## src/rtl/gpio_intr_ctrl_if.sv

```systemverilog
// Register read/write bus between a CPU-side master and the GPIO interrupt controller.
interface gpio_intr_ctrl_if;
   logic [4:0] readaddr;
   logic [7:0] readdata;
   logic [4:0] writeaddr;
   logic [7:0] writedata;
   logic       write_en;

   modport master (output readaddr, writeaddr, writedata, write_en, input readdata);
   modport slave  (input readaddr, writeaddr, writedata, write_en, output readdata);
endinterface

```

## src/rtl/gpio_intr_ctrl.sv

```systemverilog
// GPIO block: synchronized switches, debounced keys with per-key edge interrupts,
// LED register, and a small registered-read CPU register map.
module gpio_intr_ctrl #(
   parameter int unsigned NUM_KEYS        = 4,
   parameter int unsigned NUM_SW          = 4,
   parameter int unsigned NUM_LEDS        = 4,
   parameter int unsigned DEBOUNCE_CYCLES = 16,
   parameter bit          KEY_ACTIVE_LOW  = 1'b1
) (
   input  logic                  clk,
   input  logic                  reset_n,
   gpio_intr_ctrl_if.slave       bus,
   output logic [7:0]            interrupts,
   input  logic [NUM_SW-1:0]     switches,
   input  logic [NUM_KEYS-1:0]   keys,
   output logic [NUM_LEDS-1:0]   leds
);

   typedef enum logic [4:0] {
      ADDR_SW   = 5'h00,
      ADDR_KEY  = 5'h01,
      ADDR_LED  = 5'h02,
      ADDR_PEND = 5'h03,
      ADDR_MASK = 5'h04,
      ADDR_ECFG = 5'h05
   } addr_e;

   localparam logic [15:0] CNT_LAST = 16'(DEBOUNCE_CYCLES - 1);

   logic [NUM_SW-1:0]   sw_meta_q, sw_sync_q;
   logic [NUM_KEYS-1:0] key_pressed_raw, key_meta_q, key_sync_q;
   logic [1:0]          start_q, start_d;
   logic [NUM_KEYS-1:0] arm_q, arm_d, deb_q, deb_d, ev;
   logic [NUM_KEYS-1:0] pend_q, pend_d, mask_q, mask_d, ecfg_q, ecfg_d;
   logic [15:0]         cnt_q [NUM_KEYS];
   logic [15:0]         cnt_d [NUM_KEYS];
   logic [NUM_LEDS-1:0] led_q, led_d;
   logic [7:0]          rdata_q, rdata_d;

   // Keys are synchronized as "pressed" levels so a cleared synchronizer means released.
   assign key_pressed_raw = KEY_ACTIVE_LOW ? ~keys : keys;

   // A key only debounces after it has been seen released once since reset, so keys
   // held through reset raise no event; start_q skips the stale synchronizer contents.
   always_comb begin
      start_d = (start_q == 2'd2) ? start_q : start_q + 2'd1;
      arm_d   = arm_q;
      deb_d   = deb_q;
      ev      = '0;
      for (int unsigned i = 0; i < NUM_KEYS; i++) begin
         cnt_d[i] = '0;
         if (!arm_q[i]) begin
            if (start_q == 2'd2 && !key_sync_q[i]) arm_d[i] = 1'b1;
         end else if (key_sync_q[i] != deb_q[i]) begin
            if (cnt_q[i] == CNT_LAST) begin
               deb_d[i] = key_sync_q[i];
               ev[i]    = key_sync_q[i] | ecfg_q[i];
            end else begin
               cnt_d[i] = cnt_q[i] + 16'd1;
            end
         end
      end
   end

   always_comb begin
      led_d  = led_q;
      mask_d = mask_q;
      ecfg_d = ecfg_q;
      pend_d = pend_q;
      if (bus.write_en) begin
         case (addr_e'(bus.writeaddr))
            ADDR_LED:  led_d  = bus.writedata[NUM_LEDS-1:0];
            ADDR_PEND: pend_d = pend_q & ~bus.writedata[NUM_KEYS-1:0];
            ADDR_MASK: mask_d = bus.writedata[NUM_KEYS-1:0];
            ADDR_ECFG: ecfg_d = bus.writedata[NUM_KEYS-1:0];
            default:   ;
         endcase
      end
      pend_d = pend_d | ev;
   end

   always_comb begin
      rdata_d = '0;
      case (addr_e'(bus.readaddr))
         ADDR_SW:   rdata_d = 8'(sw_sync_q);
         ADDR_KEY:  rdata_d = 8'(deb_q);
         ADDR_LED:  rdata_d = 8'(led_q);
         ADDR_PEND: rdata_d = 8'(pend_q);
         ADDR_MASK: rdata_d = 8'(mask_q);
         ADDR_ECFG: rdata_d = 8'(ecfg_q);
         default:   rdata_d = '0;
      endcase
   end

   always_ff @(posedge clk or negedge reset_n) begin
      if (!reset_n) begin
         sw_meta_q  <= '0;
         sw_sync_q  <= '0;
         key_meta_q <= '0;
         key_sync_q <= '0;
         start_q    <= '0;
         arm_q      <= '0;
         deb_q      <= '0;
         cnt_q      <= '{default: '0};
         led_q      <= '0;
         pend_q     <= '0;
         mask_q     <= '0;
         ecfg_q     <= '0;
         rdata_q    <= '0;
      end else begin
         sw_meta_q  <= switches;
         sw_sync_q  <= sw_meta_q;
         key_meta_q <= key_pressed_raw;
         key_sync_q <= key_meta_q;
         start_q    <= start_d;
         arm_q      <= arm_d;
         deb_q      <= deb_d;
         cnt_q      <= cnt_d;
         led_q      <= led_d;
         pend_q     <= pend_d;
         mask_q     <= mask_d;
         ecfg_q     <= ecfg_d;
         rdata_q    <= rdata_d;
      end
   end

   assign bus.readdata = rdata_q;
   assign interrupts   = 8'(pend_q & mask_q);
   assign leds         = led_q;

endmodule

```

## src/flat_wrapper.sv

```systemverilog
// flat-port wrapper written by rule: the top's interface ports become plain ports
module gpio_intr_ctrl_flat 
#(
   parameter int unsigned NUM_KEYS        = 4,
   parameter int unsigned NUM_SW          = 4,
   parameter int unsigned NUM_LEDS        = 4,
   parameter int unsigned DEBOUNCE_CYCLES = 16,
   parameter bit          KEY_ACTIVE_LOW  = 1'b1
)
  (clk, reset_n, interrupts, switches, keys, leds, bus_readaddr, bus_writeaddr, bus_writedata, bus_write_en, bus_readdata);
  gpio_intr_ctrl_if bus_i ();
  input  logic clk;
  input  logic reset_n;
  output logic [7:0] interrupts;
  input  logic [NUM_SW-1:0] switches;
  input  logic [NUM_KEYS-1:0] keys;
  output logic [NUM_LEDS-1:0] leds;
  input wire logic [$bits(bus_i.readaddr)-1:0] bus_readaddr;
  input wire logic [$bits(bus_i.writeaddr)-1:0] bus_writeaddr;
  input wire logic [$bits(bus_i.writedata)-1:0] bus_writedata;
  input wire logic [$bits(bus_i.write_en)-1:0] bus_write_en;
  output wire logic [$bits(bus_i.readdata)-1:0] bus_readdata;
  assign bus_i.readaddr = bus_readaddr;
  assign bus_i.writeaddr = bus_writeaddr;
  assign bus_i.writedata = bus_writedata;
  assign bus_i.write_en = bus_write_en;
  assign bus_readdata = bus_i.readdata;
  gpio_intr_ctrl #(.NUM_KEYS(NUM_KEYS), .NUM_SW(NUM_SW), .NUM_LEDS(NUM_LEDS), .DEBOUNCE_CYCLES(DEBOUNCE_CYCLES), .KEY_ACTIVE_LOW(KEY_ACTIVE_LOW)) u_core (.clk(clk), .reset_n(reset_n), .bus(bus_i), .interrupts(interrupts), .switches(switches), .keys(keys), .leds(leds));
endmodule
```

## config.mk

```make
export PLATFORM = ihp-sg13g2
export DESIGN_NAME = gpio_intr_ctrl_flat
export DESIGN_NICKNAME = d
export VERILOG_FILES = /design/src/rtl/gpio_intr_ctrl_if.sv /design/src/rtl/gpio_intr_ctrl.sv /design/src/flat_wrapper.sv
export SDC_FILE = /design/constraint.sdc
export NUM_CORES = 1
export LEC_CHECK = 0
export BUFFER_PORTS_ARGS = -buffer_cell sg13g2_buf_4
export CAP_MARGIN = 40
export CORE_ASPECT_RATIO = 1.4
export CORE_UTILIZATION = 52
export DETAILED_ROUTE_END_ITERATION = 16
export GPL_TIMING_DRIVEN = 0
export HOLD_SLACK_MARGIN = 0.03
export PLACE_DENSITY = 0.74
export SLEW_MARGIN = 0
export SYNTH_ARGS = -nofsm -noshare
export SYNTH_HDL_FRONTEND = slang
export SYNTH_SLANG_ARGS = --single-unit
```

## constraint.sdc

```tcl
create_clock -name clk -period 1.1 [get_ports clk]
set_input_delay 0.22 -clock clk [delete_from_list [all_inputs] [get_ports clk]]
set_output_delay 0.22 -clock clk [all_outputs]
set_load 0.005 [all_outputs]
```

==> out/metrics.cfg, run 1 <==
[floorplanning]
io-pin-count = 49
die_area_um2 = 28900
fp.dieW_um = 149
fp.coreArea_um2 = 17600
die_h_um = 194
initial_utilization = 0.537
rows = 41
num_tap_cells = 0

[sta]
drv_slew = 0
setup_viol_count_final = 0
finalCritPeriodShare = 0.999
worst_pin_slew_ps = 339
fin_tns_setup_ps = 0
rsz0062_at_grt = true
max_slew_margin = 0.865
fmax_mhz = 910
fanout_violations = 1
skew_ps = 10.1
hold_viol_final = 0
fin_crit_ps = 1100

[final_layout]
antenna_cells = 0
postLayoutCellArea_um2 = 11500
final_nets = 649
final_common_cell = dfrbpq_1
top_register = u_core.cnt_q
largest_reg_flops = 64
layout_common_cells = 99 x dfrbpq_1, 80 x nor2_1, 57 x buf_1
drive_gt1_frac = 0.195
final_cell_count_no_fill = 620
synthToLayoutAreaGrowth_pct = 21.6

[setup_path]
startpoint_type = flip-flop
crit_type = flip-flop to flip-flop
worstPathMaxFanout = 8
reg2regPathDepth = 7
r2r_start = u_core.cnt_q[0]
cp-end-kind = flip-flop
arrival_ps = 1280
critPathRequiredTime_ps = 1280
rrSetupSlack_ps = 0.7
r2r_end = u_core.cnt_q[11]

[drt]
route.detailed.drc = 0
antenna_left = 0
drtIter0Drc = 196
drtPass1Iterations = 4
wire_per_inst_um = 24.7
avgViaCountPerCell = 6.14
vias = 3808
drt-total-wl_mm = 15.3

[outcome]
status = complete, but fails checks
violations = max-fanout violations

[yosys]
syn_area_per_cell_um2 = 18.8
synth_area_um2 = 9430
synth_cells = 503
synth-seq-area-share = 0.571
ys_seq_elements = 110
synth_cell_types = 30
yosysWarningCount = 1
synth-compound-area-share = 0.0304
synth-simple-area-share = 0.210
synth-xor-area-share = 0.0893
synth_comb_area_leader = simple AND/OR/NAND/NOR gates
synth.area.mux_share = 0.0425

[pwr]
peakVddDrop_mv = 8.97
p_leak_nw = 464
power_per_cell_area_nw_per_um2 = 810

[global_route]
grt_usage = 0.0733
grt_max_degree = 17
antenna_found_initial = 0
grt-ovfl-total = 0
grt_pass1_wl_mm = 23.9
grt_pass1_vias = 3870

[place]
dpl.cell_count = 576
port_buffers = 33
post-dp-hpwl_mm = 10.9
gp_congestion = 0.548
dpl_cell_area_um2 = 10200

[cts]
root_buffer = buf_8
cts_made_buffers = 17
clk_pin_slew_worst_paths_ps = 30
insertion_delay_ps = 300
cts_tree = built
h-tree-depth = 4
cts_num_sinks = 110
clock_path_buffers = 2

[worst_hold_path]
hold_path_depth = 2
hp-start = keys[1]
hold_end = u_core.key_meta_q[1]
hold_path.class = primary input to flip-flop

[flow_run]
max-cap-violations = 0

-- metal layers --
metal   wire (um)  vias to the layer above  part of all wire  global-route usage
Metal5          0                        -                 0                   0
Metal4        325                        0             0.021                   0
Metal3       6250                       68              0.41               0.109
Metal2       8740                     1742              0.57               0.194
Metal1          -                     1998                 -                   -
-- final cells by class --
cell class | instances | area (um2)
inverter | 28 | 152
buffer | 36 | 328
clock buffer | 17 | 749
timing repair buffer | 94 | 1090
fill | 795 | 6090
sequential | 110 | 5410
clock inverter | 2 | 10.9
tie | 8 | 58.1
multi-input combinational | 325 | 3670
-- cell usage after synthesis (all sizes together) --
library cell / count / share of area
nor4: 33 / 0.047
nand4: 13 / 0.015
and4: 3 / 0.0046
dfrbpq: 110 / 0.57
buf: 39 / 0.039
a221oi: 1 / 0.0015
nand3b: 2 / 0.0027
nand3: 24 / 0.023
tielo: 1 / 0.00077
mux2: 20 / 0.038
a21oi: 8 / 0.0077
and3: 2 / 0.0027
or2: 5 / 0.0048
nand2: 23 / 0.018
o21ai: 12 / 0.012
and2: 7 / 0.0067
nand2b: 5 / 0.0048
xor2: 19 / 0.029
xnor2: 39 / 0.060
nor2b: 4 / 0.0038
a21o: 2 / 0.0027
a22oi: 6 / 0.0069
mux4: 1 / 0.0040
nor2: 80 / 0.062
inv: 28 / 0.016
nor3: 16 / 0.015
-- logic make-up (layout without fill, tap and decap cells) --
| group | after synthesis | in the layout |
|---|---|---|
| AND/OR/NAND/NOR | 217 | 217 |
| buffers and inverters | 67 | 177 |
| other | 1 | 8 |
| XOR/XNOR | 58 | 58 |
| flip-flops | 110 | 110 |
| AO/OA/AOI/OAI | 29 | 29 |
| multiplexers | 21 | 21 |
-- what timing repair did --
action / in CTS / in global routing
endpoints found under the setup margin: 43 / 60
cloned: 0 / 0
resized for setup: 14 / 48
pin swaps: 2 / 25
endpoints found under the hold margin: 7 / 0
setup buffers: 4 / 17
hold buffers: 7 / 0
-- report_power, final --
part           internal (mW)  switching (mW)  total [mW]
registers               5.56          0.0849        5.64
clock network           2.18            1.07        3.25
logic                  0.214           0.181       0.395
total                   7.95            1.34        9.29
-- worst max-delay path, stage by stage (launching register included) --
cell,delay [ps]
dfrbpq_1,180
buf_8,80
nand4_1,140
buf_4,120
buf_4,100
nor3_1,160
xnor2_1,140
nor2_1,50
-- through the flow --
step | setup slack, ps | utilization | power [mW] | hold WS (ps)
floorplan | 131 | - | 5.84 | 184
global placement | -77.2 | 0.567 | 6.02 | 185
detailed placement | -260 | 0.581 | 6.06 | 184
CTS | 0.540 | 0.635 | 9.34 | 31.7
global route | -55.8 | 0.653 | 9.54 | 37.7
finish | 0.744 | 0.653 | 9.29 | 48.0
-- worst max path at each step --
stage / startpoint / to / slack, ps / cells past startpoint
after floorplan: u_core.cnt_q[16] / u_core.cnt_q[29] / 130 / 6
after global placement: reset_n / u_core.cnt_q[23] / -80 / 1
after CTS: u_core.key_sync_q[0] / u_core.cnt_q[58] / 0.5 / 7
after global routing: u_core.cnt_q[40] / u_core.cnt_q[47] / -60 / 4
after detailed placement: reset_n / u_core.cnt_q[49] / -260 / 5
final: u_core.cnt_q[0] / u_core.cnt_q[11] / 0.7 / 7
(Power assumes the default switching activity.)
==> run 2: changes to the inputs <==
- ABC_AREA: not set -> 1
==> run 2 against run 1 <==
Worst setup slack lost 360 ps. Wire length increased by 7.5%. Cell area is 1.3% lower. Clock-buffer cell count increased by 11. Synthesized cell count is 2.0% higher. The flow finishes with violations (max-fanout violations, negative setup slack). Critical endpoint is now u_core.cnt_q[61]. Clock skew down 1.1 ps. Global-route usage is 0.89 points higher.
==> out/metrics.cfg, run 2 <==
[final_layout]
layout_common_cells = 101 x buf_1, 100 x dfrbpq_1, 73 x inv_1
final_common_cell = buf_1
top_register = u_core.cnt_q
drive_gt1_frac = 0.236
fillers = 730
antenna_cells = 0
synthToLayoutAreaGrowth_pct = 30.0
largest_reg_flops = 64
final_cell_count_no_fill = 690
postLayoutCoreUtil = 0.687
final_nets = 708

[yosys]
synth_area_leaders = dfrbpq_1 62%, nor2_1 6.2%, nor3_1 5.3%
syn_area_per_cell_um2 = 17.0
synth_comb_area_leader = simple AND/OR/NAND/NOR gates
yosysWarningCount = 1
synthFlopType = dfrbpq_1
yosysTopAreaCell = dfrbpq_1
yosysMostFrequentCell = dfrbpq_1
ys_seq_elements = 110
synth.area.mux_share = 0
synth-xor-area-share = 0.00167
synth_cell_types = 22
synth_cells = 513
netlist_top_cells_count = 110 x dfrbpq_1, 84 x inv_1, 74 x nor2_1
synth-compound-area-share = 0.0595
synth-simple-area-share = 0.257
synth_area_um2 = 8710
yosysTopAreaCellShare = 0.619
synth-seq-area-share = 0.619

[global_route]
grt_pass1_vias = 4040
grt_pass1_wl_mm = 25.5
antenna_found_initial = 0
grt_max_degree = 17
grt_usage = 0.0822
grt-ovfl-total = 0

[setup_path]
cp-end-kind = flip-flop
worstPathMaxFanout = 2
crit_path_top_delay_cell = nand4_1
cp_common_cell = nor3_2
crit_type = flip-flop to flip-flop
cp_slowest_stage_delay_ps = 200
startpoint_type = flip-flop
arrival_ps = 1620
path_cells = nand2_2, nor3_2, nand4_1, nor3_2, nand4_1, buf_1, buf_2, nor2_2, nor2_2, nor3_2
critPathRequiredTime_ps = 1260

[floorplanning]
fp.coreArea_um2 = 16500
initial_utilization = 0.529
num_tap_cells = 0
rows = 40
io-pin-count = 49
fp.dieW_um = 144
die_area_um2 = 27200
die_h_um = 188

[cts]
insertion_delay_ps = 300
h-tree-depth = 4
clock_path_buffers = 2
clk_pin_slew_worst_paths_ps = 30
cts_num_sinks = 110
root_buffer = buf_8
cts_made_buffers = 17
cts_tree = built

[place]
port_buffers = 36
place_ws_ps = -516
post-dp-hpwl_mm = 10.4
dpl.cell_count = 579
gp_congestion = 0.526

[sta]
worst_pin_slew_ps = 493
drv_slew = 0
fin_crit_ps = 1450
layout_setup_ws_ps = -355
skew_ps = 9.02
fanout_violations = 1
finalCritPeriodShare = 1.32
setup_viol_count_final = 27
fmax_mhz = 687
max_slew_margin = 0.803
rsz0062_at_grt = true
hold_viol_final = 0

[drt]
vias = 4131
avgViaCountPerCell = 5.99
wire_per_inst_um = 23.9
drtPass1Iterations = 5
antenna_left = 0
drt-total-wl_mm = 16.5
drtIter0Drc = 265
route.detailed.drc = 0

[pwr]
power_per_cell_area_nw_per_um2 = 840
total_power_mw = 9.50
peakVddDrop_mv = 21.5
p_leak_nw = 410

[outcome]
violations = max-fanout violations, negative setup slack
status = complete, but fails checks

[worst_hold_path]
hold_path.class = primary input to flip-flop

[flow_run]
max-cap-violations = 0

## run 2: cell types whose count changed in the layout (fill, tap and decap cells not counted), sizes merged, moves of 10 or more
cell / previous run / this run
mux2: 20 / 0
o21ai: 12 / 39
nor4: 33 / 18
inv: 30 / 86
xor2: 19 / 1
buf: 140 / 173
nor3: 16 / 63
nand3: 24 / 7
xnor2: 39 / 0
nand2: 23 / 50
nor2b: 4 / 14
## run 2: cell type report
| type | count | area (um2) | share of cell area |
|---|---|---|---|
| flip-flops and latches | 110 | 5410 | 0.478 |
| multi-input cells | 306 | 2990 | 0.264 |
| repair buffers | 140 | 1450 | 0.128 |
| clock buffers | 28 | 829 | 0.0732 |
| inverters | 84 | 484 | 0.0428 |
| plain buffers | 12 | 87.1 | 0.00769 |
| tie cells | 8 | 58.1 | 0.00513 |
| clock inverters | 2 | 10.9 | 0.000962 |
## run 2: kinds of logic after synthesis
family / count (synthesis)
other: 1
AOI/OAI and AO/OA: 55
DFF: 110
and+or+nand+nor: 250
xor gates and xnor gates: 1
buffers and inverters: 96
## run 2: per-stage QoR
step | hold slack (ps) | setup TNS, ps | instance area, um2
after floorplan | 184 | -2110 | 8770
after global placement | 185 | -10190 | 9290
after detailed placement | 185 | -11860 | 9460
after CTS | 31.6 | -5890 | 11000
after global routing | 35.8 | -7760 | 11300
final | 44.2 | -4850 | 11300
## run 2: path summary, 6_finish.rpt
| check | start | to | slack, ps | cells past startpoint |
|---|---|---|---|---|
| worst max-delay path | u_core.cnt_q[48] | u_core.cnt_q[61] | -350 | 10 |
| worst min-delay path | keys[3] | u_core.key_meta_q[3] | 40 | 2 |
| worst max register to register | u_core.cnt_q[48] | u_core.cnt_q[61] | -350 | 10 |
| worst min register to register | u_core.key_meta_q[3] | u_core.key_sync_q[3] | 190 | 0 |
| max in group asynchronous | reset_n | u_core.cnt_q[17] | 90 | 5 |
| min in group asynchronous | reset_n | u_core.sw_meta_q[0] | 430 | 3 |
## run 2: timing repair
action / 4_1_cts / 5_1_grt
resized for setup: 42 / 54
endpoints found under the hold margin: 5 / 2
hold buffers: 5 / 2
setup endpoints to repair: 40 / 54
pin swaps: 40 / 40
setup buffers: 109 / 43
## run 2: metal layers
metal | track usage | routed length (um) | share of wire
Metal4 | 0.00556 | 832 | 0.050
Metal2 | 0.222 | 9090 | 0.55
Metal5 | 0 | 11 | 0.00067
Metal3 | 0.116 | 6540 | 0.40
## run 2: critical path, delay by kind of cell (launching register included)
kind	cells	cell delay [ps]
and+or+nand+nor	8	920
DFF	1	190
buffers and inverters	2	210
## run 2: report_power, final
part,total (mW),switching (mW),internal (mW)
Clock,3.43,1.14,2.29
Sequential,5.65,0.0782,5.58
Combinational,0.419,0.217,0.202
==> run 3: changes to the inputs <==
==> constraint.sdc (replaced) <==
create_clock -name clk -period 1.1 [get_ports clk]
set_input_delay 0.165 -clock clk [delete_from_list [all_inputs] [get_ports clk]]
set_output_delay 0.165 -clock clk [all_outputs]
set_load 0.005 [all_outputs]
==> run 3 against run 2 <==
Via count is 2.2% lower. Critical endpoint unchanged. Cell count fell by 0.29%. Wire length is 2.1% lower. First-iteration DRC count down 8.7%. Largest power group unchanged. Utilization shrank 0.11 points. The flow still finishes with violations (max-fanout violations, negative setup slack). Register-to-register slack hardly changed. Clock-buffer cell count is the same. Non-clock buffer count fell by 2. Clock power barely moved. Combinational power about the same. Sequential share of layout area grew 0.076 points.
==> out/metrics.cfg, run 3 (same netlist as run 2, synthesis figures left out) <==
[sta]
fanout_violations = 1
finalCritPeriodShare = 1.33
worst_pin_slew_ps = 499
fmax_mhz = 683
rsz0062_at_grt = true
max_slew_margin = 0.801
fin_crit_ps = 1460
setup_viol_count_final = 27
drv_slew = 0
fin_tns_setup_ps = -4620
skew_ps = 19.5
layout_setup_ws_ps = -364
hold_viol_final = 0

[drt]
antenna_left = 0
avgViaCountPerCell = 5.88
drtPass1Iterations = 4
wire_per_inst_um = 23.4
route.detailed.drc = 0
vias = 4042
drt-total-wl_mm = 16.1
drtIter0Drc = 242

[global_route]
grt_max_degree = 17
grt_usage = 0.0824
antenna_found_initial = 0
grt_pass1_wl_mm = 25.6
metal4_usage = 0.00556
use_metal2 = 0.223
grt_most_used_layer = Metal2
grt-ovfl-total = 0
grt_util_metal3 = 0.116
grt_pass1_vias = 4049

[cts]
clock_path_buffers = 2
clk_pin_slew_worst_paths_ps = 30
cts_tree = built
root_buffer = buf_8
cts_made_buffers = 17
insertion_delay_ps = 310
h-tree-depth = 4
cts_num_sinks = 110

[floorplanning]
num_tap_cells = 0
initial_utilization = 0.529
fp.coreArea_um2 = 16500
io-pin-count = 49
die_area_um2 = 27200
rows = 40
die_h_um = 188
fp.dieW_um = 144

[pwr]
peakVddDrop_mv = 21.5
total_power_mw = 9.50
p_leak_nw = 411
power_per_cell_area_nw_per_um2 = 841

[outcome]
status = complete, but fails checks
violations = max-fanout violations, negative setup slack

[setup_path]
cp_slowest_stage_delay_ps = 200
arrival_ps = 1630
r2r_end = u_core.cnt_q[61]
cp_common_cell = nor3_2
worstPathMaxFanout = 2
crit_type = flip-flop to flip-flop
worstPathBufferInverterCount = 3
startpoint_type = flip-flop
cp_top_family = simple AND/OR/NAND/NOR gates
critPathRequiredTime_ps = 1260
reg2regPathDepth = 10
crit_path_top_delay_cell = nand4_1
cp-end-kind = flip-flop
rrSetupSlack_ps = -360
r2r_start = u_core.cnt_q[50]
startpoint = u_core.cnt_q[50]
path_cells = inv_2, nor3_2, nand4_1, nor3_2, nand4_1, buf_1, buf_2, nor2_2, nor2_2, nor3_2

[final_layout]
final_common_cell = dfrbpq_1
postLayoutCoreUtil = 0.686
postLayoutCellArea_um2 = 11300
antenna_cells = 0
synthToLayoutAreaGrowth_pct = 29.8
top_register = u_core.cnt_q
largest_reg_flops = 64
fillers = 733
layout_common_cells = 100 x dfrbpq_1, 98 x buf_1, 74 x inv_1
final_nets = 706
drive_gt1_frac = 0.233

[worst_hold_path]
hp-start = bus_writedata[1]
hold_end = u_core.ecfg_q[1]
hold_path.class = primary input to flip-flop
hold_path_depth = 3

[place]
gp_congestion = 0.526
port_buffers = 36
place_ws_ps = -516
post-dp-hpwl_mm = 10.4
dpl_cell_area_um2 = 9460

[flow_run]
max-cap-violations = 0

[run 3: worst reg2reg max path: cells and delay by family (launching register included)]
| family | cells | stage delay [ps] |
|---|---|---|
| simple gates | 7 | 890 |
| buf+inv | 3 | 240 |
| flops | 1 | 190 |
[run 3: layout make-up]
class                      count  area (um2)  share of cell area
buffer                        12        87.1             0.00771
clock buffer                  28         829              0.0734
clock inverter                 2        10.9            0.000963
inverter                      84         483              0.0427
multi-input combinational    306        2980               0.264
sequential                   110        5410               0.478
tie                            8        58.1             0.00514
timing repair buffer         138        1440               0.128
[run 3: report_power, final]
| part | internal [mW] | total (mW) | switching, mW |
|---|---|---|---|
| logic | 0.204 | 0.419 | 0.216 |
| registers | 5.58 | 5.65 | 0.0787 |
| clock network | 2.30 | 3.43 | 1.13 |
| total | 8.07 | 9.50 | 1.43 |
[run 3: worst max-delay path by stage]
stage | cells after the start | endpoint | slack, ps
2_1_floorplan | 9 | u_core.cnt_q[31] | -230
3_3_place_gp | 9 | u_core.cnt_q[31] | -390
3_5_place_dp | 9 | u_core.cnt_q[47] | -520
4_1_cts | 9 | u_core.cnt_q[47] | -320
5_1_grt | 10 | u_core.cnt_q[61] | -450
6_report | 10 | u_core.cnt_q[61] | -360
[run 3: timing repair]
item                                    4_1_cts  5_1_grt
setup buffers                               109       40
hold endpoints to repair                      8        0
endpoints found under the setup margin       40       54
pin swaps                                    40       38
hold buffers                                  8        0
gates cloned                                  0        0
gates resized for setup                      42       51
[run 3: routing by layer]
layer	vias to the layer above	routed length, um
Metal1	2111	-
Metal2	1833	8870
Metal3	96	6470
Metal4	2	739
Metal5	-	38
[run 3: stage by stage]
stage	hold slack, ps	instances
after floorplan	184	520
final	96.0	688
after global placement	185	556
after global routing	88.6	688
after detailed placement	185	579
after CTS	81.4	682
